==> config.mk <==
export PLATFORM = asap7
export DESIGN_NAME = ama_riscv_uart
export DESIGN_NICKNAME = d
export VERILOG_FILES = /design/src/rtl/ama_riscv_uart.sv
export SDC_FILE = /design/constraint.sdc
export NUM_CORES = 1
export LEC_CHECK = 0
export BUFFER_PORTS_ARGS = -buffer_cell BUFx2_ASAP7_75t_R
export CELL_PAD_IN_SITES_DETAIL_PLACEMENT = 1
export CELL_PAD_IN_SITES_GLOBAL_PLACEMENT = 1
export CORE_MARGIN = 2
export CORE_UTILIZATION = 30
export CORNER = BC
export CTS_CLUSTER_DIAMETER = 30
export DETAILED_ROUTE_END_ITERATION = 10
export PLACE_DENSITY = 0.62
export SLEW_MARGIN = 20
export SYNTH_ARGS = -nofsm -noshare
export SYNTH_HDL_FRONTEND = slang
export SYNTH_SLANG_ARGS = --single-unit
==> constraint.sdc <==
# times in ps, capacitances in fF
create_clock -name clk -period 215 [get_ports clk]
set_clock_uncertainty 20 [all_clocks]
set_input_delay 32.25 -clock clk [delete_from_list [all_inputs] [get_ports clk]]
set_output_delay 32.25 -clock clk [all_outputs]
set_load 0.5 [all_outputs]
==> src/rtl/ama_riscv_uart.sv <==
//==============================================================================
// ama_riscv_uart : MMIO UART, 8N1 serializer/deserializer with rv handshakes
// Revision: 1.0
//==============================================================================
`timescale 1ns/1ps
`default_nettype none

module ama_riscv_uart #(
   parameter int CLK_FREQ  = 100_000_000,
   parameter int BAUD_RATE = 115_200
) (
   input  logic       clk,
   input  logic       rst,
   input  logic [7:0] send_req_data,
   input  logic       send_req_valid,
   output logic       send_req_ready,
   output logic [7:0] recv_rsp_data,
   output logic       recv_rsp_valid,
   input  logic       recv_rsp_ready,
   input  logic       serial_in,
   output logic       serial_out
);

   localparam int SYM  = CLK_FREQ / BAUD_RATE;
   localparam int HALF = SYM / 2;
   localparam int CW   = $clog2(SYM) + 1;
   localparam logic [CW-1:0] SYM_LAST  = CW'(SYM - 1);
   localparam logic [CW-1:0] HALF_LAST = CW'(HALF - 1);

   generate
      if (SYM < 4) begin : g_sym_check
         $error("ama_riscv_uart: CLK_FREQ/BAUD_RATE must be at least 4");
      end
   endgenerate

   // ---------------------------------------------------------------- TX path
   typedef enum logic [0:0] {
      TX_IDLE  = 1'b0,
      TX_SHIFT = 1'b1
   } tx_state_t;

   tx_state_t     r_tx_state;
   logic [9:0]    r_tx_shreg;
   logic [CW-1:0] r_tx_baud;
   logic [3:0]    r_tx_bit;

   always_ff @(posedge clk) begin
      if (rst) begin
         r_tx_state     <= TX_IDLE;
         r_tx_shreg     <= '1;
         r_tx_baud      <= '0;
         r_tx_bit       <= '0;
         serial_out     <= 1'b1;
         send_req_ready <= 1'b1;
      end else begin
         case (r_tx_state)
            TX_IDLE: begin
               if (send_req_valid) begin
                  r_tx_shreg     <= {1'b1, send_req_data, 1'b0};
                  r_tx_baud      <= '0;
                  r_tx_bit       <= '0;
                  serial_out     <= 1'b0;
                  send_req_ready <= 1'b0;
                  r_tx_state     <= TX_SHIFT;
               end
            end
            TX_SHIFT: begin
               if (r_tx_baud == SYM_LAST) begin
                  r_tx_baud <= '0;
                  if (r_tx_bit == 4'd9) begin
                     serial_out     <= 1'b1;
                     send_req_ready <= 1'b1;
                     r_tx_state     <= TX_IDLE;
                  end else begin
                     // serial_out tracks the new bit 0 of the shifted register
                     r_tx_shreg <= {1'b1, r_tx_shreg[9:1]};
                     serial_out <= r_tx_shreg[1];
                     r_tx_bit   <= r_tx_bit + 4'd1;
                  end
               end else begin
                  r_tx_baud <= r_tx_baud + CW'(1);
               end
            end
            default: begin
               serial_out     <= 1'b1;
               send_req_ready <= 1'b1;
               r_tx_state     <= TX_IDLE;
            end
         endcase
      end
   end

   // ---------------------------------------------------------------- RX path
   typedef enum logic [1:0] {
      RX_IDLE  = 2'd0,
      RX_START = 2'd1,
      RX_DATA  = 2'd2,
      RX_STOP  = 2'd3
   } rx_state_t;

   rx_state_t     r_rx_state;
   logic          r_rx_meta;
   logic          r_rx_s;
   logic          r_rx_prev;
   logic [7:0]    r_rx_shreg;
   logic [CW-1:0] r_rx_baud;
   logic [3:0]    r_rx_bit;

   always_ff @(posedge clk) begin
      if (rst) begin
         r_rx_meta <= 1'b1;
         r_rx_s    <= 1'b1;
         r_rx_prev <= 1'b1;
      end else begin
         r_rx_meta <= serial_in;
         r_rx_s    <= r_rx_meta;
         r_rx_prev <= r_rx_s;
      end
   end

   always_ff @(posedge clk) begin
      if (rst) begin
         r_rx_state     <= RX_IDLE;
         r_rx_shreg     <= '0;
         r_rx_baud      <= '0;
         r_rx_bit       <= '0;
         recv_rsp_data  <= 8'h00;
         recv_rsp_valid <= 1'b0;
      end else begin
         if (recv_rsp_valid && recv_rsp_ready)
            recv_rsp_valid <= 1'b0;

         case (r_rx_state)
            RX_IDLE: begin
               if (r_rx_prev && !r_rx_s) begin
                  r_rx_baud  <= '0;
                  r_rx_state <= RX_START;
               end
            end
            RX_START: begin
               if (r_rx_baud == HALF_LAST) begin
                  r_rx_baud  <= '0;
                  r_rx_bit   <= '0;
                  r_rx_state <= r_rx_s ? RX_IDLE : RX_DATA;
               end else begin
                  r_rx_baud <= r_rx_baud + CW'(1);
               end
            end
            RX_DATA: begin
               if (r_rx_baud == SYM_LAST) begin
                  r_rx_baud  <= '0;
                  r_rx_shreg <= {r_rx_s, r_rx_shreg[7:1]};
                  r_rx_bit   <= r_rx_bit + 4'd1;
                  if (r_rx_bit == 4'd7)
                     r_rx_state <= RX_STOP;
               end else begin
                  r_rx_baud <= r_rx_baud + CW'(1);
               end
            end
            RX_STOP: begin
               if (r_rx_baud == SYM_LAST) begin
                  r_rx_baud  <= '0;
                  r_rx_state <= RX_IDLE;
                  // Completion overrides a same-cycle handshake clear above
                  if (r_rx_s) begin
                     recv_rsp_data  <= r_rx_shreg;
                     recv_rsp_valid <= 1'b1;
                  end
               end else begin
                  r_rx_baud <= r_rx_baud + CW'(1);
               end
            end
            default: r_rx_state <= RX_IDLE;
         endcase
      end
   end

endmodule

`default_nettype wire

==> asap7_excerpts/config.mk <==
# Excerpt of asap7/config.mk
# A value set with ?= is a default, which the design's own settings replace.
export DONT_USE_CELLS          = *x1p*_ASAP7* *xp*_ASAP7*
export DONT_USE_CELLS          += SDF* ICG*
export PLACE_DENSITY ?= 0.60
export MIN_ROUTING_LAYER       ?= M2
export MIN_CLK_ROUTING_LAYER   ?= M4
export MAX_ROUTING_LAYER       ?= M7
==> asap7_excerpts/tech.lef <==
# Excerpt of asap7/lef/asap7_tech_1x_201209.lef
LAYER M2
  TYPE ROUTING ;
  DIRECTION HORIZONTAL ;
  WIDTH 0.018 ;
  PITCH 0.045 0.036 ;
END M2
LAYER M3
  TYPE ROUTING ;
  DIRECTION VERTICAL ;
  PITCH 0.036 ;
  WIDTH 0.018 ;
END M3
LAYER M4
  TYPE ROUTING ;
  DIRECTION HORIZONTAL ;
  PITCH 0.048 ;
  WIDTH 0.024 ;
END M4
LAYER M5
  TYPE ROUTING ;
  DIRECTION VERTICAL ;
  PITCH 0.048 ;
  WIDTH 0.024 ;
END M5
LAYER M6
  TYPE ROUTING ;
  DIRECTION HORIZONTAL ;
  PITCH 0.064 ;
  WIDTH 0.032 ;
END M6
LAYER M7
  TYPE ROUTING ;
  DIRECTION VERTICAL ;
  PITCH 0.064 ;
  WIDTH 0.032 ;
  TYPE ROUTING ;
  DIRECTION VERTICAL ;
END M7
# Excerpt of asap7/lef/asap7sc7p5t_28_R_1x_220121a.lef
SITE asap7sc7p5t
  CLASS CORE ;
  SIZE 0.054 BY 0.270 ;
END asap7sc7p5t
==> asap7_excerpts/setRC.tcl <==
# Excerpt of asap7/setRC.tcl
# Resistance in kohm and capacitance in fF, per um of wire. Final timing uses extracted values instead.
set_layer_rc -layer M2 -resistance 4.62311E-02 -capacitance 1.84542E-01
set_layer_rc -layer M3 -resistance 3.63251E-02 -capacitance 1.53955E-01
set_layer_rc -layer M4 -resistance 2.03083E-02 -capacitance 1.89434E-01
set_layer_rc -layer M5 -resistance 1.93005E-02 -capacitance 1.71593E-01
set_layer_rc -layer M6 -resistance 1.18619E-02 -capacitance 1.76146E-01
set_layer_rc -layer M7 -resistance 1.25311E-02 -capacitance 1.47030E-01
set_wire_rc -signal -resistance 3.23151E-02 -capacitance 1.73323E-01
set_wire_rc -clock -resistance 5.13971E-02 -capacitance 1.44549E-01
==> asap7_excerpts/cells.lib <==
/* An excerpt, not the whole library; the values are those that the flow read. It holds, for a
   selection of cell families, the type with the most instances after synthesis of the first run. It
   also covers part of the worst setup path after synthesis of the first run. Some of that path's
   arcs have their delay table, with only the index points near the path's slews and loads. Further
   tables are examples, with their first few index points only. All files have the units and
   conditions of the first. Everything else is left out. */
/* asap7/lib/NLDM/asap7sc7p5t_AO_RVT_FF_nldm_211120.lib.gz */
library (asap7sc7p5t_AO_RVT_FF_nldm_211120) {
  delay_model : table_lookup;
  capacitive_load_unit (1,ff);
  leakage_power_unit : "1pW";
  time_unit : "1ps";
  voltage_unit : "1V";
  input_threshold_pct_fall : 50;
  input_threshold_pct_rise : 50;
  nom_temperature : 0;
  nom_voltage : 0.77;
  output_threshold_pct_fall : 50;
  output_threshold_pct_rise : 50;
  slew_lower_threshold_pct_fall : 10;
  slew_lower_threshold_pct_rise : 10;
  slew_upper_threshold_pct_fall : 90;
  slew_upper_threshold_pct_rise : 90;
  operating_conditions (PVT_0P77V_0C) {
    process : 1;
    temperature : 0;
    voltage : 0.77;
  }
  cell (AO21x1_ASAP7_75t_R) {
    area : 0.08748;
    leakage_power () {
      value : 82.0151;
    }
    pin (Y) {
      direction : output;
      function : "(A1 * A2) + (B)";
    }
    pin (A1) {
      direction : input;
      capacitance : 0.620008;
    }
    pin (A2) {
      direction : input;
      capacitance : 0.634173;
    }
    pin (B) {
      direction : input;
      capacitance : 0.634463;
    }
  }
}
/* asap7/lib/NLDM/asap7sc7p5t_INVBUF_RVT_FF_nldm_220122.lib.gz */
library (asap7sc7p5t_INVBUF_RVT_FF_nldm_211120) {
  lu_table_template (delay_template_7x7_x1) {
    variable_1 : input_net_transition;
    variable_2 : total_output_net_capacitance;
  }
  cell (BUFx3_ASAP7_75t_R) {
    area : 0.08748;
    pin (Y) {
      direction : output;
      function : "A";
      timing () {
        related_pin : "A";
        timing_sense : positive_unate;
        timing_type : combinational;
        cell_fall (delay_template_7x7_x1) {
          index_1 ("5, 10");
          index_2 ("5.76, 11.52");
          values ( \
            "16.5021, 21.2998", \
            "18.1104, 22.91" \
          );
        }
      }
    }
    pin (A) {
      direction : input;
      capacitance : 0.693513;
    }
  }
  cell (INVx1_ASAP7_75t_R) {
    area : 0.04374;
    leakage_power () {
      value : 32.6162;
    }
    pin (Y) {
      direction : output;
      function : "!A";
    }
    pin (A) {
      direction : input;
      capacitance : 0.683716;
    }
  }
  cell (INVx2_ASAP7_75t_R) {
    area : 0.05832;
    pin (Y) {
      direction : output;
      function : "!A";
      timing () {
        related_pin : "A";
        timing_sense : negative_unate;
        timing_type : combinational;
        cell_fall (delay_template_7x7_x1) {
          index_1 ("20, 40, 80");
          index_2 ("1.44, 2.88");
          values ( \
            "7.02784, 9.84565", \
            "8.81972, 12.6278", \
            "10.8972, 15.9492" \
          );
        }
      }
    }
    pin (A) {
      direction : input;
      capacitance : 1.32045;
    }
  }
}
/* asap7/lib/NLDM/asap7sc7p5t_OA_RVT_FF_nldm_211120.lib.gz */
library (asap7sc7p5t_OA_RVT_FF_nldm_211120) {
  lu_table_template (delay_template_7x7_x1) {
    variable_1 : input_net_transition;
    variable_2 : total_output_net_capacitance;
  }
  cell (OA211x2_ASAP7_75t_R) {
    area : 0.11664;
    leakage_power () {
      value : 109.87;
    }
    pin (Y) {
      direction : output;
      function : "(A1 * B * C) + (A2 * B * C)";
      timing () {
        related_pin : "A2";
        timing_sense : positive_unate;
        timing_type : combinational;
        cell_rise (delay_template_7x7_x1) {
          index_1 ("20, 40");
          index_2 ("1.44, 2.88");
          values ( \
            "22.9453, 25.7867", \
            "27.1119, 30.025" \
          );
        }
      }
    }
    pin (A1) {
      direction : input;
      capacitance : 0.541166;
    }
    pin (A2) {
      direction : input;
      capacitance : 0.570419;
    }
    pin (B) {
      direction : input;
      capacitance : 0.437017;
    }
    pin (C) {
      direction : input;
      capacitance : 0.447261;
    }
  }
}
/* asap7/lib/NLDM/asap7sc7p5t_SIMPLE_RVT_FF_nldm_211120.lib.gz */
library (asap7sc7p5t_SIMPLE_RVT_FF_nldm_250407) {
  lu_table_template (delay_template_7x7) {
    variable_1 : input_net_transition;
    variable_2 : total_output_net_capacitance;
  }
  cell (NOR2x1_ASAP7_75t_R) {
    area : 0.08748;
    pin (Y) {
      direction : output;
      function : "(!A * !B)";
      timing () {
        related_pin : "A";
        timing_sense : negative_unate;
        timing_type : combinational;
        cell_rise (delay_template_7x7) {
          index_1 ("10, 20");
          index_2 ("2.88, 5.76, 11.52");
          values ( \
            "13.8263, 21.2394, 35.9857", \
            "16.2116, 23.694, 38.4751" \
          );
        }
      }
    }
    pin (A) {
      direction : input;
      capacitance : 1.08944;
    }
    pin (B) {
      direction : input;
      capacitance : 1.10419;
    }
  }
  cell (OR3x1_ASAP7_75t_R) {
    area : 0.08748;
    cell_leakage_power : 72.8067;
    leakage_power () {
      value : 72.8067;
    }
    pin (Y) {
      direction : output;
      function : "(A) + (B) + (C)";
    }
    pin (A) {
      direction : input;
      capacitance : 0.653695;
    }
    pin (B) {
      direction : input;
      capacitance : 0.613187;
    }
    pin (C) {
      direction : input;
      capacitance : 0.646268;
    }
  }
  cell (OR4x2_ASAP7_75t_R) {
    area : 0.11664;
    pin (Y) {
      direction : output;
      function : "(A) + (B) + (C) + (D)";
      timing () {
        related_pin : "D";
        timing_sense : positive_unate;
        timing_type : combinational;
        cell_fall (delay_template_7x7) {
          index_1 ("10, 20, 40");
          index_2 ("2.88, 5.76, 11.52");
          values ( \
            "35.6892, 40.9294, 49.5161", \
            "37.1541, 42.398, 50.9912", \
            "39.7872, 45.0362, 53.6431" \
          );
        }
      }
    }
    pin (A) {
      direction : input;
      capacitance : 0.656953;
    }
    pin (B) {
      direction : input;
      capacitance : 0.61397;
    }
    pin (C) {
      direction : input;
      capacitance : 0.611683;
    }
    pin (D) {
      direction : input;
      capacitance : 0.629715;
    }
  }
}
/* asap7/lib/NLDM/asap7sc7p5t_SEQ_RVT_FF_nldm_220123.lib */
library (asap7sc7p5t_SEQ_RVT_FF_nldm_220123) {
  lu_table_template (delay_template_7x7) {
    variable_1 : input_net_transition;
    variable_2 : total_output_net_capacitance;
  }
  power_lut_template (passive_power_template_7x1) {
    variable_1 : input_transition_time;
  }
  cell (DFFHQNx1_ASAP7_75t_R) {
    area : 0.2916;
    leakage_power () {
      value : 150.698;
    }
    pin (QN) {
      direction : output;
      function : "IQN";
      timing () {
        related_pin : "CLK";
        timing_sense : non_unate;
        timing_type : rising_edge;
        cell_rise (delay_template_7x7) {
          index_1 ("5, 10");
          index_2 ("2.88, 5.76");
          values ( \
            "42.5329, 51.6495", \
            "44.0722, 53.2093" \
          );
        }
      }
    }
    pin (CLK) {
      direction : input;
      capacitance : 0.52201;
      internal_power () {
        when : "(!D * !QN)";
        fall_power (passive_power_template_7x1) {
          index_1 ("5, 10, 20");
          values ( \
            "0.729938, 0.724046, 0.718802" \
          );
        }
      }
    }
    pin (D) {
      direction : input;
      capacitance : 0.62135;
    }
    ff (IQN,IQNN) {
      clocked_on : "CLK";
      next_state : "!D";
    }
  }
}
Word level (Yosys, flattened, before mapping) --
Index checks and enable logic that the tools add are counted.
Word-level totals: register bits 65, latch bits 0, RAM bits 0, memory bits (read-only) 0, input port bits 13, output and inout bits 11, word-level logic and storage cells 90, memories 0
Cells by class: add/sub/neg operators 4, multipliers 0, div/mod/pow operators 0, order comparisons 0, equal/unequal tests 17, shifts and indexed selects 0, muxes and demuxes 40, bitwise gates (word level) 1, reduce and logical (&&, ||, !) cells 13
Operator list (number):
- 2-to-1 mux 11 bit | 5
- one-hot mux 11 bit (3 select lines) | 1
- 2-to-1 mux 10 bit | 3
- adder 11 x 1 -> 11 bit (second input constant) | 2
- equality test 11 x 10 -> 1 bit (second input constant) | 2
- one-hot mux 11 bit (2 select lines) | 1
- 2-to-1 mux 4 bit | 5
- one-hot mux 10 bit (2 select lines) | 1
- one-hot mux 4 bit (2 select lines) | 2
- != test 2 bit (second input constant) | 7
- 2-to-1 mux 1 bit | 12
- 2-to-1 mux 2 bit | 6
- AND reduction 3 bit | 4
- equality test 11 x 9 -> 1 bit (second input constant) | 1
- adder 4 x 1 -> 4 bit (second input constant) | 2
- one-hot mux 2 bit (4 select lines) | 1
- one-hot mux 1 bit (2 select lines) | 3
- AND reduction 5 bit | 1
- equality test 2 bit (second input constant) | 2
- equality test 4 x 3 -> 1 bit (second input constant) | 1
- equality test 4 bit (second input constant) | 1
- != test 2 x 1 -> 1 bit (second input constant) | 2
- AND reduction 2 bit | 2
- equality test 2 x 1 -> 1 bit (second input constant) | 1
- other kinds (6) | 7

Logic depth before layout (Yosys ltp) --
Gate-level depths: netlist of the first run.
depth in word-level cells 5, mapped depth 7, mapped depth without buffers 5

Least setup slack after synthesis of the first run --
Ideal clock, no wire load.
path type register to register, start point register r_rx_baud[3], end point register recv_rsp_data[0], setup time 15.2 ps, arrival time 177.8 ps, required time 179.8 ps, path slack 2.0 ps, stages on the path, launching flop included 7, buffers on the path 1, period minus slack after synthesis 213.0 ps, cell sequence DFFHQNx1 > INVx2 > OR4x2 > OR3x1 > BUFx3 > NOR2x1 > OA211x2
On the way: word-level cells in the longest chain between the ends 2
RTL lines:
- start, declared | RTL line 106 | logic [CW-1:0] r_rx_baud;
- start signal, assigned | RTL line 146 | r_rx_baud <= r_rx_baud + CW'(1);
- start signal, assigned | RTL line 157 | r_rx_baud <= r_rx_baud + CW'(1);
- start signal, assigned | RTL line 170 | r_rx_baud <= r_rx_baud + CW'(1);
- equality test 11 x 10 -> 1 bit | RTL line 161 | if (r_rx_baud == SYM_LAST) begin
- AND reduction 3 bit (no line)
- end signal, assigned | RTL line 166 | recv_rsp_data <= r_rx_shreg;
- end, declared | RTL line 17 | output logic [7:0] recv_rsp_data,
Every way passes these cells. A chain may end at the register's enable or synchronous reset.

Worst setup path after layout of the first run --
start point register r_rx_baud[3], end point register r_rx_bit[2]
On the way: word-level cells in the longest chain between the ends 3, elaborated cells on any way between the ends 5, classes of those cells eq/ne (4); reduce/logical (1)
RTL lines:
- equality test 11 x 10 -> 1 bit / equality test 11 x 9 -> 1 bit (equally long branches) | RTL line 150, 141
- != test 2 bit (no line)
- AND reduction 3 bit (no line) (*)
- end signal, assigned | RTL line 153 | r_rx_bit <= r_rx_bit + 4'd1;
- end, declared | RTL line 107 | logic [3:0] r_rx_bit;
Every way passes the cells marked *; elsewhere a longest branch is shown, timed or not.

The excerpt's cells in the synthesized netlist of the first run --
Cells by type:
- DFFHQNx1 | number 63, area of all instances 18.371 um^2
- INVx1 | number 45, area of all instances 1.968 um^2
- OR3x1 | number 35, area of all instances 3.062 um^2
- AO21x1 | number 27, area of all instances 2.362 um^2
- OA211x2 | number 22, area of all instances 2.566 um^2
- NOR2x1 | number 20, area of all instances 1.750 um^2
- BUFx3 | number 6, area of all instances 0.525 um^2
- INVx2 | number 3, area of all instances 0.175 um^2
- OR4x2 | number 1, area of all instances 0.117 um^2
- other types (22) | number 147, area of all instances 15.892 um^2
- all cells | number 369, area of all instances 46.787 um^2

Cell delays on the worst setup path before layout of the first run --
Ideal clock, no wire load.
Start of the path: path type register to register, launch clock arrival 0.0 ps
Arcs:
- DFFHQNx1 | timing arc CLK to QN, edges rise to rise, input transition 0.0 ps, fanout 4, load 3.71 fF, arc delay 43.6 ps, output arrival 43.6 ps
- INVx2 | timing arc A to Y, edges rise to fall, input transition 30.5 ps, fanout 3, load 1.90 fF, arc delay 9.0 ps, output arrival 52.6 ps
- OR4x2 | timing arc D to Y, edges fall to fall, input transition 11.1 ps, fanout 6, load 5.21 fF, arc delay 40.1 ps, output arrival 92.7 ps
- OR3x1 | timing arc A to Y, edges fall to fall, input transition 22.0 ps, fanout 1, load 0.69 fF, arc delay 22.4 ps, output arrival 115.2 ps
- BUFx3 | timing arc A to Y, edges fall to fall, input transition 8.7 ps, fanout 9, load 5.99 fF, arc delay 17.9 ps, output arrival 133.0 ps
- NOR2x1 | timing arc A to Y, edges fall to rise, input transition 13.1 ps, fanout 9, load 5.17 fF, arc delay 20.5 ps, output arrival 153.5 ps
- OA211x2 | timing arc A2 to Y, edges rise to rise, input transition 34.2 ps, fanout 1, load 0.62 fF, arc delay 24.3 ps, output arrival 177.8 ps
At the end point: arrival time 177.8 ps, required time 179.8 ps, path slack 2.0 ps

==> impl_metrics.prom, run 1 <==
# TYPE chip_impl_metric gauge
chip_impl_metric{name="post_dp_cell_area",unit="µm²"} 52.8
chip_impl_metric{name="final.setup.tns",unit="ps"} 0
chip_impl_metric{name="drive_gt1_share",unit="%"} 35.0
chip_impl_metric{name="cp_data_required_time",unit="ps"} 241
chip_impl_metric{name="syn2layout_area_growth",unit="%"} 18.5
chip_impl_info{name="critical_hold_path_startpoint",value="send_req_valid"} 1
chip_impl_metric{name="port_buffers",unit=""} 23
chip_impl_metric{name="top_area_cell_type_share_of_the_netlist_area",unit="%"} 39.3
chip_impl_metric{name="worst_skew_pair.late_latency",unit="ps"} 48
chip_impl_metric{name="numPlacedInstances",unit=""} 499
chip_impl_metric{name="critical_path_buf_inv_count",unit=""} 2
chip_impl_metric{name="hpwl_reported_at_the_end_of_detailed_placement",unit="µm"} 710
chip_impl_metric{name="initial_utilization",unit="%"} 31.0
chip_impl_metric{name="worst_path_largest_cell_delay",unit="ps"} 44
chip_impl_metric{name="post_drt_wl_per_cell",unit="µm"} 1.80
chip_impl_metric{name="ys_warn_count",unit=""} 1
chip_impl_metric{name="place_congestion",unit=""} 0.525
chip_impl_metric{name="setup_viol",unit=""} 0
chip_impl_metric{name="critical_path_peak_fanout",unit=""} 5
chip_impl_metric{name="power_density",unit="mW/mm²"} 17000
chip_impl_info{name="critPathKind",value="flop to flop"} 1
chip_impl_metric{name="fin_nets",unit=""} 442
chip_impl_metric{name="grt_pass1_wl",unit="mm"} 1.57
chip_impl_info{name="crit_path_start_kind",value="flop"} 1
chip_impl_info{name="hold_path_class",value="input port to flop"} 1
chip_impl_info{name="rsz0062_at_grt",value="no"} 1
chip_impl_info{name="cts_tree",value="built"} 1
chip_impl_metric{name="globalRouteOverflowTotal",unit=""} 0
chip_impl_metric{name="pin_count",unit=""} 24
chip_impl_info{name="critical-path-slowest-cell",value="DFFHQNx1"} 1
chip_impl_metric{name="cts.reportedPaths.clkPinSlew",unit="ps"} 18
chip_impl_metric{name="via_per_inst",unit=""} 6.33
chip_impl_info{name="cp-startpoint",value="r_rx_baud[3]$_SDFFE_PP0P_"} 1
chip_impl_metric{name="synth_area_per_cell",unit="µm²"} 0.127
chip_impl_metric{name="synth-seq-cells",unit=""} 63
chip_impl_metric{name="post-place-ws",unit="ps"} -0.731
chip_impl_metric{name="netlist_instances",unit=""} 369
chip_impl_metric{name="achievable_freq",unit="MHz"} 4750
chip_impl_metric{name="fp.coreArea",unit="µm²"} 151
chip_impl_info{name="critPathTopFamily",value="simple AND/OR/NAND/NOR gates"} 1
chip_impl_metric{name="cts.sinks",unit=""} 63
chip_impl_metric{name="final.min_clock_period",unit="ps"} 211
chip_impl_metric{name="first_global_vias",unit=""} 3290
chip_impl_metric{name="synthesis.area",unit="µm²"} 46.8
chip_impl_metric{name="number_of_fill_cells",unit=""} 907
chip_impl_metric{name="die_w",unit="µm"} 16.5
chip_impl_metric{name="detail_route.drc_violations",unit=""} 0
chip_impl_metric{name="vias",unit=""} 3315
chip_impl_metric{name="ys_seq_area_share",unit="%"} 39.3
chip_impl_metric{name="tcrit_tclk_final",unit="%"} 97.9
chip_impl_metric{name="critPathArrivalTime",unit="ps"} 236
chip_impl_metric{name="antenna_cells_inserted",unit=""} 0
chip_impl_metric{name="placement_rows",unit=""} 45
chip_impl_metric{name="tritoncts.num_buffers",unit=""} 9
chip_impl_metric{name="cts_buffer_depth",unit=""} 2
chip_impl_info{name="cts_root_buf",value="BUFx4"} 1
chip_impl_metric{name="max_slew.worst_pin.slew",unit="ps"} 60.9
chip_impl_metric{name="report.final.slew_viol_count",unit=""} 0
chip_impl_metric{name="grt_util_all_layers",unit="%"} 4.50
chip_impl_metric{name="drt_wl_total",unit="µm"} 942
chip_impl_metric{name="finish.instance_area",unit="µm²"} 55.4
chip_impl_metric{name="die-area",unit="µm²"} 272
chip_impl_metric{name="number_of_max_capacitance_violations_reported",unit=""} 0
chip_impl_metric{name="worst_ir_drop_vdd",unit="µV"} 4100
chip_impl_metric{name="htree_num_levels",unit=""} 3
chip_impl_info{name="yosysTopAreaCell",value="DFFHQNx1"} 1
chip_impl_metric{name="total_leakage_power",unit="nW"} 35.5
chip_impl_metric{name="final-hold-violation-count",unit=""} 0
chip_impl_metric{name="final.setup.worst_slack",unit="ps"} 4.46
chip_impl_metric{name="fin_cells",unit=""} 524
chip_impl_metric{name="detailedRoute.firstPassIterationCount",unit=""} 4
chip_impl_info{name="crit_path_cell_trace",value="INVx2 -> OR4x2 -> BUFx3 -> OR5x1 -> AO21x1 -> AO32x1"} 1
chip_impl_metric{name="ant_nets",unit=""} 0
chip_impl_metric{name="syn_nets",unit=""} 382
chip_impl_metric{name="grt_max_degree",unit=""} 26
chip_impl_metric{name="die_h",unit="µm"} 16.5
chip_impl_info{name="end_kind",value="flop"} 1
chip_impl_metric{name="number_of_distinct_library_cells_after_synthesis",unit=""} 31
chip_impl_metric{name="detailedRoute.firstIterationViolations",unit=""} 68
chip_impl_info{name="status",value="finished, final reports clean"} 1
chip_impl_metric{name="timing.slew.headroom",unit="%"} 81.0
chip_impl_info{name="synth_area_leaders",value="DFFHQNx1, OR3x1, OA211x2, AO21x1, INVx1"} 1
chip_impl_info{name="r2r_start",value="r_rx_baud[3]$_SDFFE_PP0P_"} 1
layer usage:
layer  vias up  wire length, µm  GRT usage, %  part of all wire (%)
M7           -                0             0                     0
M6           0                0             0                     0
M5           0               16          1.04                   1.7
M4          19               63          2.32                   6.7
M3          76              464          8.91                    49
M2        1815              397          9.58                    42
M1        1405                -             -                     -
cell families (layout without fill, tap and decap cells):
group | count (synthesis) | in the layout | share of synthesized area [%]
AO/OA/AOI/OAI | 91 | 91 | 22.0
XOR/XNOR | 7 | 7 | 2.40
buffers and inverters | 69 | 134 | 8.51
flip-flops | 63 | 63 | 39.3
AND/OR/NAND/NOR | 139 | 139 | 27.9
synthesized netlist by cell type:
cell type	instances
OAI21x1	16
OA211x2	22
OR3x1	35
NOR3x1	2
AO21x1	27
OA21x2	10
AND5x1	2
INVx1	45
BUFx2	12
INVx2	3
AND5x2	1
AO32x1	2
AND4x1	4
OR2x2	3
OR5x1	7
DFFHQNx1	63
XOR2x2	3
BUFx3	6
AOI21x1	7
XNOR2x2	4
AO221x1	2
AO31x2	2
OA31x2	3
AND3x1	18
OR4x2	1
OR3x2	1
NOR2x1	20
BUFx6f	3
AND2x2	12
NAND2x1	22
OR4x1	11
layout by cell type (no fill, tap or decap), types with 3 or more instances in the layout:
cell / n
AND2x2: 12
AND3x1: 18
AND4x1: 4
AO21x1: 27
AOI21x1: 7
BUFx2: 32
BUFx3: 35
BUFx4: 9
BUFx6f: 3
DFFHQNx1: 63
INVx1: 45
INVx2: 3
INVx5: 3
NAND2x1: 22
NOR2x1: 19
OA211x2: 22
OA21x2: 10
OA31x2: 3
OAI21x1: 16
OR2x2: 3
OR3x1: 35
OR4x1: 11
OR5x1: 7
XNOR2x2: 4
XOR2x2: 3
path summary, 6_finish.rpt:
kind	cells after the start	slack, ps	end
setup reg to reg	6	4	r_rx_bit[2]$_SDFFE_PP0P_
hold reg to reg	1	11	r_rx_s$_SDFF_PP1_
setup / recovery	6	4	r_rx_bit[2]$_SDFFE_PP0P_
hold / removal	4	3	r_tx_baud[0]$_SDFFE_PP0P_
state kept, by name, indices dropped and copies added (netlist names):
name / cells
r_rx_baud: 11
r_rx_bit: 4
r_rx_meta: 1
r_rx_prev: 1
r_rx_s: 1
r_rx_shreg: 8
r_rx_state: 2
r_tx_baud: 11
r_tx_bit: 4
r_tx_shreg: 8
r_tx_state: 1
recv_rsp_data: 8
recv_rsp_valid: 1
send_req_ready: 1
serial_out: 1
report_power, final:
| group | switching [mW] | internal, mW | total (mW) |
|---|---|---|---|
| Sequential | 0.00740 | 0.451 | 0.458 |
| Combinational | 0.0508 | 0.0494 | 0.100 |
| Clock | 0.199 | 0.184 | 0.383 |
| Total | 0.257 | 0.684 | 0.941 |
worst min-delay path, delay by kind of cell:
family        cells  cell delay, ps
buf+inv           2              24
simple gates      2              27
through the flow:
step           hold WS, ps  util, %  total power, mW
6_report              2.68     36.7            0.941
5_1_grt               2.01     36.7            0.971
3_3_place_gp          11.4     35.0            0.572
4_1_cts               1.85     36.7            0.951
2_1_floorplan         10.4        -            0.548
3_5_place_dp          11.2     35.0            0.573
cell type report:
cell class | count | area (µm²) | area share [%]
clock inverters | 6 | 0.612 | 1.10
clock buffers | 10 | 1.36 | 2.45
multi-input cells | 237 | 24.5 | 44.2
well taps | 90 | 2.62 | 4.73
inverters | 48 | 2.14 | 3.87
flip-flops and latches | 63 | 18.4 | 33.1
repair buffers | 70 | 5.83 | 10.5
timing repair:
item	in CTS	in global routing
endpoints found under the setup margin	0	10
endpoints found under the hold margin	11	0
hold buffers	9	0
gates resized for setup	0	1
setup buffers	0	0
Note: power is estimated with default switching activity, not from simulation.
==> run 2: changes to the inputs <==
CELL_PAD_IN_SITES_DETAIL_PLACEMENT = unset   (was 1)
CELL_PAD_IN_SITES_GLOBAL_PLACEMENT = unset   (was 1)
PLACE_DENSITY = 0.53   (was 0.62)
==> run 2 against run 1 <==
Worst setup slack improved by 0.18 ps. Hold slack improved by 1.7 ps. Power down 0.15%. Maximum frequency hardly changed. Sequential cell count unchanged. Critical path depth increased by 1. Via count rose by 1.3%. Cell count up 0.76%. Sequential share of layout area down 0.33 points. Critical endpoint is now r_rx_state[0]$_SDFFE_PP0P_. Largest cell class unchanged.
==> impl_metrics.prom, run 2 (synthesis results as in run 1) <==
# TYPE chip_impl_metric gauge
chip_impl_info{name="status",value="finished, final reports clean"} 1
chip_impl_info{name="critical_path.reg2reg.endpoint",value="r_rx_state[0]$_SDFFE_PP0P_"} 1
chip_impl_metric{name="final.min_clock_period",unit="ps"} 210
chip_impl_metric{name="place_congestion",unit=""} 0.512
chip_impl_metric{name="clockPowerShare",unit="%"} 40.1
chip_impl_metric{name="tritoncts.num_buffers",unit=""} 9
chip_impl_metric{name="cts_buffer_depth",unit=""} 2
chip_impl_metric{name="die_h",unit="µm"} 16.5
chip_impl_metric{name="cts.reportedPaths.clkPinSlew",unit="ps"} 15
chip_impl_metric{name="first_global_vias",unit=""} 3117
chip_impl_metric{name="timing.reg2reg.setup_slack",unit="ps"} 5
chip_impl_metric{name="hpwl_reported_at_the_end_of_detailed_placement",unit="µm"} 647
chip_impl_metric{name="number_of_max_capacitance_violations_reported",unit=""} 0
chip_impl_info{name="critical-path-top-cell-by-count",value="BUFx6f"} 1
chip_impl_metric{name="p_sw_share",unit="%"} 23.2
chip_impl_info{name="crit_path_start_kind",value="flop"} 1
chip_impl_metric{name="total_switching_power",unit="mW"} 0.218
chip_impl_info{name="cts_tree",value="built"} 1
chip_impl_metric{name="detailedRoute.firstPassIterationCount",unit=""} 4
chip_impl_info{name="largestRegisters",value="r_rx_baud: 11 flops, r_tx_baud: 11 flops"} 1
chip_impl_metric{name="power_internal",unit="mW"} 0.722
chip_impl_info{name="r2r_start",value="r_rx_baud[10]$_SDFFE_PP0P_"} 1
chip_impl_info{name="cts_root_buf",value="BUFx4"} 1
chip_impl_metric{name="max_slew.worst_pin.slew",unit="ps"} 61.6
chip_impl_metric{name="cts.sinks",unit=""} 63
chip_impl_metric{name="drt_wl_total",unit="µm"} 870
chip_impl_metric{name="grt_max_degree",unit=""} 28
chip_impl_metric{name="vias",unit=""} 3357
chip_impl_metric{name="achievable_freq",unit="MHz"} 4750
chip_impl_info{name="hold_path_class",value="input port to flop"} 1
chip_impl_metric{name="hold_ws",unit="ps"} 4.34
chip_impl_info{name="critPathKind",value="flop to flop"} 1
chip_impl_metric{name="htree_num_levels",unit=""} 3
chip_impl_metric{name="detailedRoute.firstIterationViolations",unit=""} 63
chip_impl_metric{name="via_per_inst",unit=""} 6.36
chip_impl_metric{name="final.setup.tns",unit="ps"} 0
chip_impl_metric{name="m4_wirelength_from_detailed_routing",unit="µm"} 60
chip_impl_metric{name="share_seq_of_total_power",unit="%"} 48.8
chip_impl_metric{name="number_of_fill_cells",unit=""} 731
chip_impl_metric{name="drive_gt1_share",unit="%"} 35.6
chip_impl_info{name="crit_path_cell_trace",value="INVx1 -> OR4x2 -> BUFx6f -> OA31x2 -> BUFx6f -> OR4x1 -> AOI21x1"} 1
chip_impl_metric{name="critical_path_buf_inv_count",unit=""} 3
chip_impl_info{name="critPathTopFamily",value="simple AND/OR/NAND/NOR gates"} 1
chip_impl_metric{name="fin_nets",unit=""} 447
chip_impl_metric{name="grt_pass1_wl",unit="mm"} 1.43
chip_impl_info{name="critical-path-slowest-cell",value="DFFHQNx1"} 1
chip_impl_metric{name="port_buffers",unit=""} 23
chip_impl_metric{name="critPathArrivalTime",unit="ps"} 224
chip_impl_metric{name="initial_utilization",unit="%"} 31.0
chip_impl_info{name="final_common_cell",value="DFFHQNx1"} 1
chip_impl_metric{name="worst_skew_pair.late_latency",unit="ps"} 47
chip_impl_metric{name="seq_cell_area",unit="µm²"} 18.4
chip_impl_metric{name="cp_data_required_time",unit="ps"} 229
chip_impl_metric{name="worstHoldPathCells",unit=""} 4
chip_impl_metric{name="setup_viol",unit=""} 0
chip_impl_metric{name="placement_rows",unit=""} 45
chip_impl_metric{name="power_density",unit="mW/mm²"} 16800
chip_impl_metric{name="final_core_util",unit="%"} 37.1
chip_impl_metric{name="tcrit_tclk_final",unit="%"} 97.8
chip_impl_metric{name="antenna_cells_inserted",unit=""} 0
chip_impl_metric{name="final-hold-violation-count",unit=""} 0
chip_impl_metric{name="m2_routed_wirelength_after_detailed_routing",unit="µm"} 376
chip_impl_metric{name="ant_nets",unit=""} 0
chip_impl_metric{name="report.final.slew_viol_count",unit=""} 0
chip_impl_metric{name="grt_util_all_layers",unit="%"} 4.05
chip_impl_info{name="end_kind",value="flop"} 1
chip_impl_metric{name="die-area",unit="µm²"} 272
chip_impl_info{name="timing.hold.worst_endpoint",value="r_rx_meta$_SDFF_PP1_"} 1
chip_impl_metric{name="critical_path_peak_fanout",unit=""} 4
chip_impl_metric{name="die_w",unit="µm"} 16.5
chip_impl_metric{name="post_drt_wl_per_cell",unit="µm"} 1.65
chip_impl_metric{name="globalRouteOverflowTotal",unit=""} 0
chip_impl_metric{name="route.m3.wl",unit="µm"} 419
chip_impl_metric{name="total_leakage_power",unit="nW"} 36.3
chip_impl_metric{name="multi_input_area",unit="µm²"} 24.5
chip_impl_metric{name="fp.coreArea",unit="µm²"} 151
chip_impl_info{name="critical_hold_path_startpoint",value="serial_in"} 1
chip_impl_info{name="rsz0062_at_grt",value="no"} 1
chip_impl_info{name="mostFrequentLayoutCells",value="DFFHQNx1, INVx1, BUFx3, OR3x1, BUFx2"} 1
chip_impl_metric{name="worst_ir_drop_vdd",unit="µV"} 3970
chip_impl_metric{name="timing.reg2reg.worst_path_depth",unit=""} 7
chip_impl_metric{name="pin_count",unit=""} 24
chip_impl_metric{name="detail_route.drc_violations",unit=""} 0
chip_impl_metric{name="syn2layout_area_growth",unit="%"} 19.7
chip_impl_metric{name="worst_path_largest_cell_delay",unit="ps"} 41
chip_impl_metric{name="timing.slew.headroom",unit="%"} 80.7
chip_impl_metric{name="power.combinational.fraction",unit="%"} 11.1
run 2: layout make-up:
type                       instances  share of cell area (%)
clock inverter                     1                   0.130
inverter                          48                    3.83
tap                               90                    4.69
clock buffer                      14                    3.31
sequential                        63                    32.8
timing repair buffer              75                    11.5
multi-input combinational        237                    43.7
run 2: power by group through the flow:
stage          combinational (mW)  clock, mW  sequential (mW)
3_3_place_gp               0.0983          0            0.474
5_1_grt                     0.109      0.399            0.459
3_5_place_dp               0.0986          0            0.474
6_report                    0.104      0.377            0.459
4_1_cts                     0.103      0.385            0.459
2_1_floorplan              0.0736          0            0.475
run 2: timing repair:
action | in CTS | in global routing
hold buffers | 10 | 0
endpoints found under the hold margin | 9 | 0
endpoints found under the setup margin | 0 | 11
setup buffers | 0 | 1
resized for setup | 0 | 4
run 2: stage by stage:
stage	setup slack, ps	power [mW]	instance area, µm²	cells
floorplan	1.98	0.548	46.8	369
global placement	3.00	0.573	53.0	502
detailed placement	0.496	0.573	53.0	502
CTS	3.90	0.946	55.7	527
global route	0.114	0.966	56.0	528
finish	4.64	0.940	56.0	528
run 2: worst max-delay path by stage:
| stage | endpoint | start | depth (start not counted) |
|---|---|---|---|
| finish | r_rx_state[0]$_SDFFE_PP0P_ | r_rx_baud[10]$_SDFFE_PP0P_ | 7 |
| floorplan | recv_rsp_data[0]$_SDFFE_PP0P_ | r_rx_baud[3]$_SDFFE_PP0P_ | 6 |
| CTS | recv_rsp_data[2]$_SDFFE_PP0P_ | r_rx_baud[3]$_SDFFE_PP0P_ | 5 |
| global placement | recv_rsp_data[5]$_SDFFE_PP0P_ | r_rx_baud[3]$_SDFFE_PP0P_ | 5 |
| global route | r_rx_state[0]$_SDFFE_PP0P_ | r_rx_baud[10]$_SDFFE_PP0P_ | 7 |
| detailed placement | recv_rsp_data[6]$_SDFFE_PP0P_ | r_rx_baud[3]$_SDFFE_PP0P_ | 5 |
run 2: tightest hold or removal path, cell delays in order:
cell	delay, ps
BUFx2	11
BUFx2	12
BUFx2	12
OR2x2	15
run 2: metal layers:
metal	share of wire (%)	GRT usage, %
M7	0	0
M4	6.9	2.03
M5	1.5	0.830
M6	0	0
M3	48	7.90
M2	43	8.93
==> run 3: changes to the inputs <==
BUFFER_PORTS_ARGS = unset   (was -buffer_cell BUFx2_ASAP7_75t_R)
DONT_BUFFER_PORTS = 1   (was unset)
PLACE_DENSITY = 0.52   (was 0.53)
==> run 3 against run 2 <==
Critical path depth down 1. Wire length rose by 1.5%. Global-route usage rose by 0.056 points. Clock-buffer cell count increased by 1. Cell area down 1.4%. Sequential cell count stayed put. Cell count decreased by 3.4%. Sequential share of layout area up 0.45 points. Utilization shrank 0.50 points. Power increased by 12%. Combinational power down 9.8%.
==> impl_metrics.prom, run 3 (synthesis results as in run 1) <==
# TYPE chip_impl_metric gauge
chip_impl_info{name="status",value="finished, final reports clean"} 1
chip_impl_metric{name="post-cts-setup-buffer-count",unit=""} 0
chip_impl_metric{name="setup_viol",unit=""} 0
chip_impl_info{name="r2r_start",value="r_tx_baud[1]$_SDFFE_PP0P_"} 1
chip_impl_metric{name="htree_num_levels",unit=""} 3
chip_impl_info{name="rsz0062_at_grt",value="no"} 1
chip_impl_metric{name="drt_wl_total",unit="µm"} 883
chip_impl_info{name="crit_path_start_kind",value="flop"} 1
chip_impl_info{name="mostFrequentLayoutCells",value="DFFHQNx1, INVx1, OR3x1, AO21x1, BUFx3"} 1
chip_impl_metric{name="grt_pass1_wl",unit="mm"} 1.46
chip_impl_metric{name="route.m3.wl",unit="µm"} 420
chip_impl_metric{name="tritoncts.num_buffers",unit=""} 9
chip_impl_metric{name="final.setup.tns",unit="ps"} 0
chip_impl_metric{name="tcrit_tclk_final",unit="%"} 98.2
chip_impl_info{name="critPathKind",value="flop to flop"} 1
chip_impl_metric{name="worst_ir_drop_vdd",unit="µV"} 4460
chip_impl_metric{name="critPathArrivalTime",unit="ps"} 236
chip_impl_metric{name="worst_path_largest_cell_delay",unit="ps"} 55
chip_impl_metric{name="initial_utilization",unit="%"} 31.0
chip_impl_metric{name="m4_wirelength_from_detailed_routing",unit="µm"} 68
chip_impl_metric{name="m2_routed_wirelength_after_detailed_routing",unit="µm"} 374
chip_impl_metric{name="placement_rows",unit=""} 45
chip_impl_metric{name="number_of_fill_cells",unit=""} 710
chip_impl_metric{name="via_per_inst",unit=""} 6.54
chip_impl_metric{name="globalRouteOverflowTotal",unit=""} 0
chip_impl_metric{name="final-hold-violation-count",unit=""} 0
chip_impl_metric{name="drive_gt1_share",unit="%"} 33.1
chip_impl_metric{name="die_h",unit="µm"} 16.5
chip_impl_metric{name="cp_data_required_time",unit="ps"} 240
chip_impl_metric{name="timing.reg2reg.worst_path_depth",unit=""} 6
chip_impl_metric{name="fin_nets",unit=""} 428
chip_impl_metric{name="pin_count",unit=""} 24
chip_impl_info{name="hold_path_class",value="input port to flop"} 1
chip_impl_metric{name="ant_nets",unit=""} 0
chip_impl_metric{name="timing.reg2reg.setup_slack",unit="ps"} 4
chip_impl_metric{name="multi_input_area",unit="µm²"} 24.5
chip_impl_metric{name="vias",unit=""} 3337
chip_impl_metric{name="grt_util_all_layers",unit="%"} 4.11
chip_impl_metric{name="final.min_clock_period",unit="ps"} 211
chip_impl_metric{name="place_congestion",unit=""} 0.509
chip_impl_metric{name="syn2layout_area_growth",unit="%"} 18.0
chip_impl_info{name="cts_root_buf",value="BUFx4"} 1
chip_impl_metric{name="timing.slew.headroom",unit="%"} 75.3
chip_impl_info{name="end_kind",value="flop"} 1
chip_impl_metric{name="detail_route.drc_violations",unit=""} 0
chip_impl_metric{name="worst_skew_pair.late_latency",unit="ps"} 47
chip_impl_metric{name="die_w",unit="µm"} 16.5
chip_impl_metric{name="total_leakage_power",unit="nW"} 35.9
chip_impl_metric{name="first_global_vias",unit=""} 3136
chip_impl_info{name="critical_hold_path_startpoint",value="serial_in"} 1
chip_impl_info{name="final_common_cell",value="DFFHQNx1"} 1
chip_impl_metric{name="power_density",unit="mW/mm²"} 19100
chip_impl_metric{name="seq_cell_area",unit="µm²"} 18.4
chip_impl_metric{name="cts.reportedPaths.clkPinSlew",unit="ps"} 17
chip_impl_metric{name="detailedRoute.firstIterationViolations",unit=""} 67
chip_impl_metric{name="antenna_cells_inserted",unit=""} 0
chip_impl_metric{name="fp.coreArea",unit="µm²"} 151
chip_impl_metric{name="critical_path_peak_fanout",unit=""} 14
chip_impl_metric{name="power",unit="mW"} 1.05
chip_impl_metric{name="post_drt_wl_per_cell",unit="µm"} 1.73
chip_impl_metric{name="report.final.slew_viol_count",unit=""} 0
chip_impl_metric{name="hpwl_reported_at_the_end_of_detailed_placement",unit="µm"} 635
chip_impl_metric{name="achievable_freq",unit="MHz"} 4740
chip_impl_metric{name="grt_max_degree",unit=""} 34
chip_impl_metric{name="cts.sinks",unit=""} 63
chip_impl_info{name="timing.hold.worst_endpoint",value="r_rx_meta$_SDFF_PP1_"} 1
chip_impl_metric{name="worstHoldPathCells",unit=""} 4
chip_impl_metric{name="cts_buffer_depth",unit=""} 2
chip_impl_metric{name="die-area",unit="µm²"} 272
chip_impl_metric{name="port_buffers",unit=""} 0
chip_impl_metric{name="max_slew.worst_pin.slew",unit="ps"} 79.2
chip_impl_info{name="cts_tree",value="built"} 1
chip_impl_metric{name="detailedRoute.firstPassIterationCount",unit=""} 4
chip_impl_info{name="largestRegisters",value="r_rx_baud: 11 flops, r_tx_baud: 11 flops"} 1
chip_impl_metric{name="number_of_max_capacitance_violations_reported",unit=""} 0
chip_impl_info{name="crit_path_cell_trace",value="OR5x1 -> OA21x2 -> BUFx6f -> OR3x1 -> BUFx2 -> AO21x1"} 1
chip_impl_info{name="critical_path.reg2reg.endpoint",value="r_tx_shreg[8]$_SDFFE_PP1P_"} 1
chip_impl_info{name="critical-path-slowest-cell",value="DFFHQNx1"} 1
## run 3: changes by cell type in the layout (fill, tap and decap cells not counted)
cell,previous run,this run
BUFx2,33,24
BUFx24,0,2
BUFx3,36,26
BUFx4f,2,1
OR3x1,35,34
OR3x2,1,2
## run 3: metal layers
metal / part of all wire (%) / global-route usage [%] / vias to the layer above
M1: - / - / 1377
M2: 42 / 9.08 / 1813
M7: 0 / 0 / -
M5: 2.3 / 1.10 / 0
M4: 7.7 / 1.93 / 22
M6: 0 / 0 / 0
M3: 48 / 7.89 / 125
## run 3: timing repair
| item | CTS | global route |
|---|---|---|
| setup endpoints to repair | 0 | 1 |
| resized for setup | 0 | 2 |
| hold buffers | 24 | 0 |
| endpoints found under the hold margin | 30 | 0 |
## run 3: per-stage QoR
| stage | cell area (µm²) | hold WS (ps) | instances | setup WS, ps | util (%) |
|---|---|---|---|---|---|
| 4_1_cts | 55.2 | 2.36 | 510 | 3.16 | 36.6 |
| 2_1_floorplan | 46.8 | 10.4 | 369 | 1.98 | - |
| 3_5_place_dp | 50.7 | 10.9 | 470 | 2.62 | 33.6 |
| 3_3_place_gp | 50.7 | 11.1 | 470 | 3.99 | 33.6 |
| 5_1_grt | 55.2 | 2.01 | 510 | 0.266 | 36.6 |
| 6_report | 55.2 | 3.51 | 510 | 3.93 | 36.6 |
## run 3: power by group
group / switching, mW / total (mW) / internal (mW)
logic: 0.0494 / 0.0938 / 0.0444
registers: 0.00749 / 0.459 / 0.452
clock network: 0.172 / 0.502 / 0.330
## run 3: worst max-delay path: cells and delay by family, from the launching register on
| kind | cells | cell delay (ps) |
|---|---|---|
| and+or+nand+nor | 2 | 64 |
| DFF | 1 | 55 |
| AOI/OAI and AO/OA | 2 | 36 |
| buffers and inverters | 2 | 31 |
## run 3: area by class of cell
cell class / instances / share of cell area [%]
clock inverter: 1 / 0.132
sequential: 63 / 33.3
multi-input combinational: 237 / 44.4
tap: 90 / 4.75
clock buffer: 15 / 4.73
timing repair buffer: 56 / 8.87
inverter: 48 / 3.88
## run 3: worst max-delay path by stage
stage | to | from
final | r_tx_shreg[8]$_SDFFE_PP1P_ | r_tx_baud[1]$_SDFFE_PP0P_
after global routing | r_tx_shreg[8]$_SDFFE_PP1P_ | r_tx_baud[1]$_SDFFE_PP0P_
after CTS | recv_rsp_valid$_SDFF_PP0_ | r_rx_baud[3]$_SDFFE_PP0P_
after detailed placement | recv_rsp_data[6]$_SDFFE_PP0P_ | r_rx_baud[3]$_SDFFE_PP0P_
after global placement | recv_rsp_data[6]$_SDFFE_PP0P_ | r_rx_baud[3]$_SDFFE_PP0P_
after floorplan | recv_rsp_data[0]$_SDFFE_PP0P_ | r_rx_baud[3]$_SDFFE_PP0P_
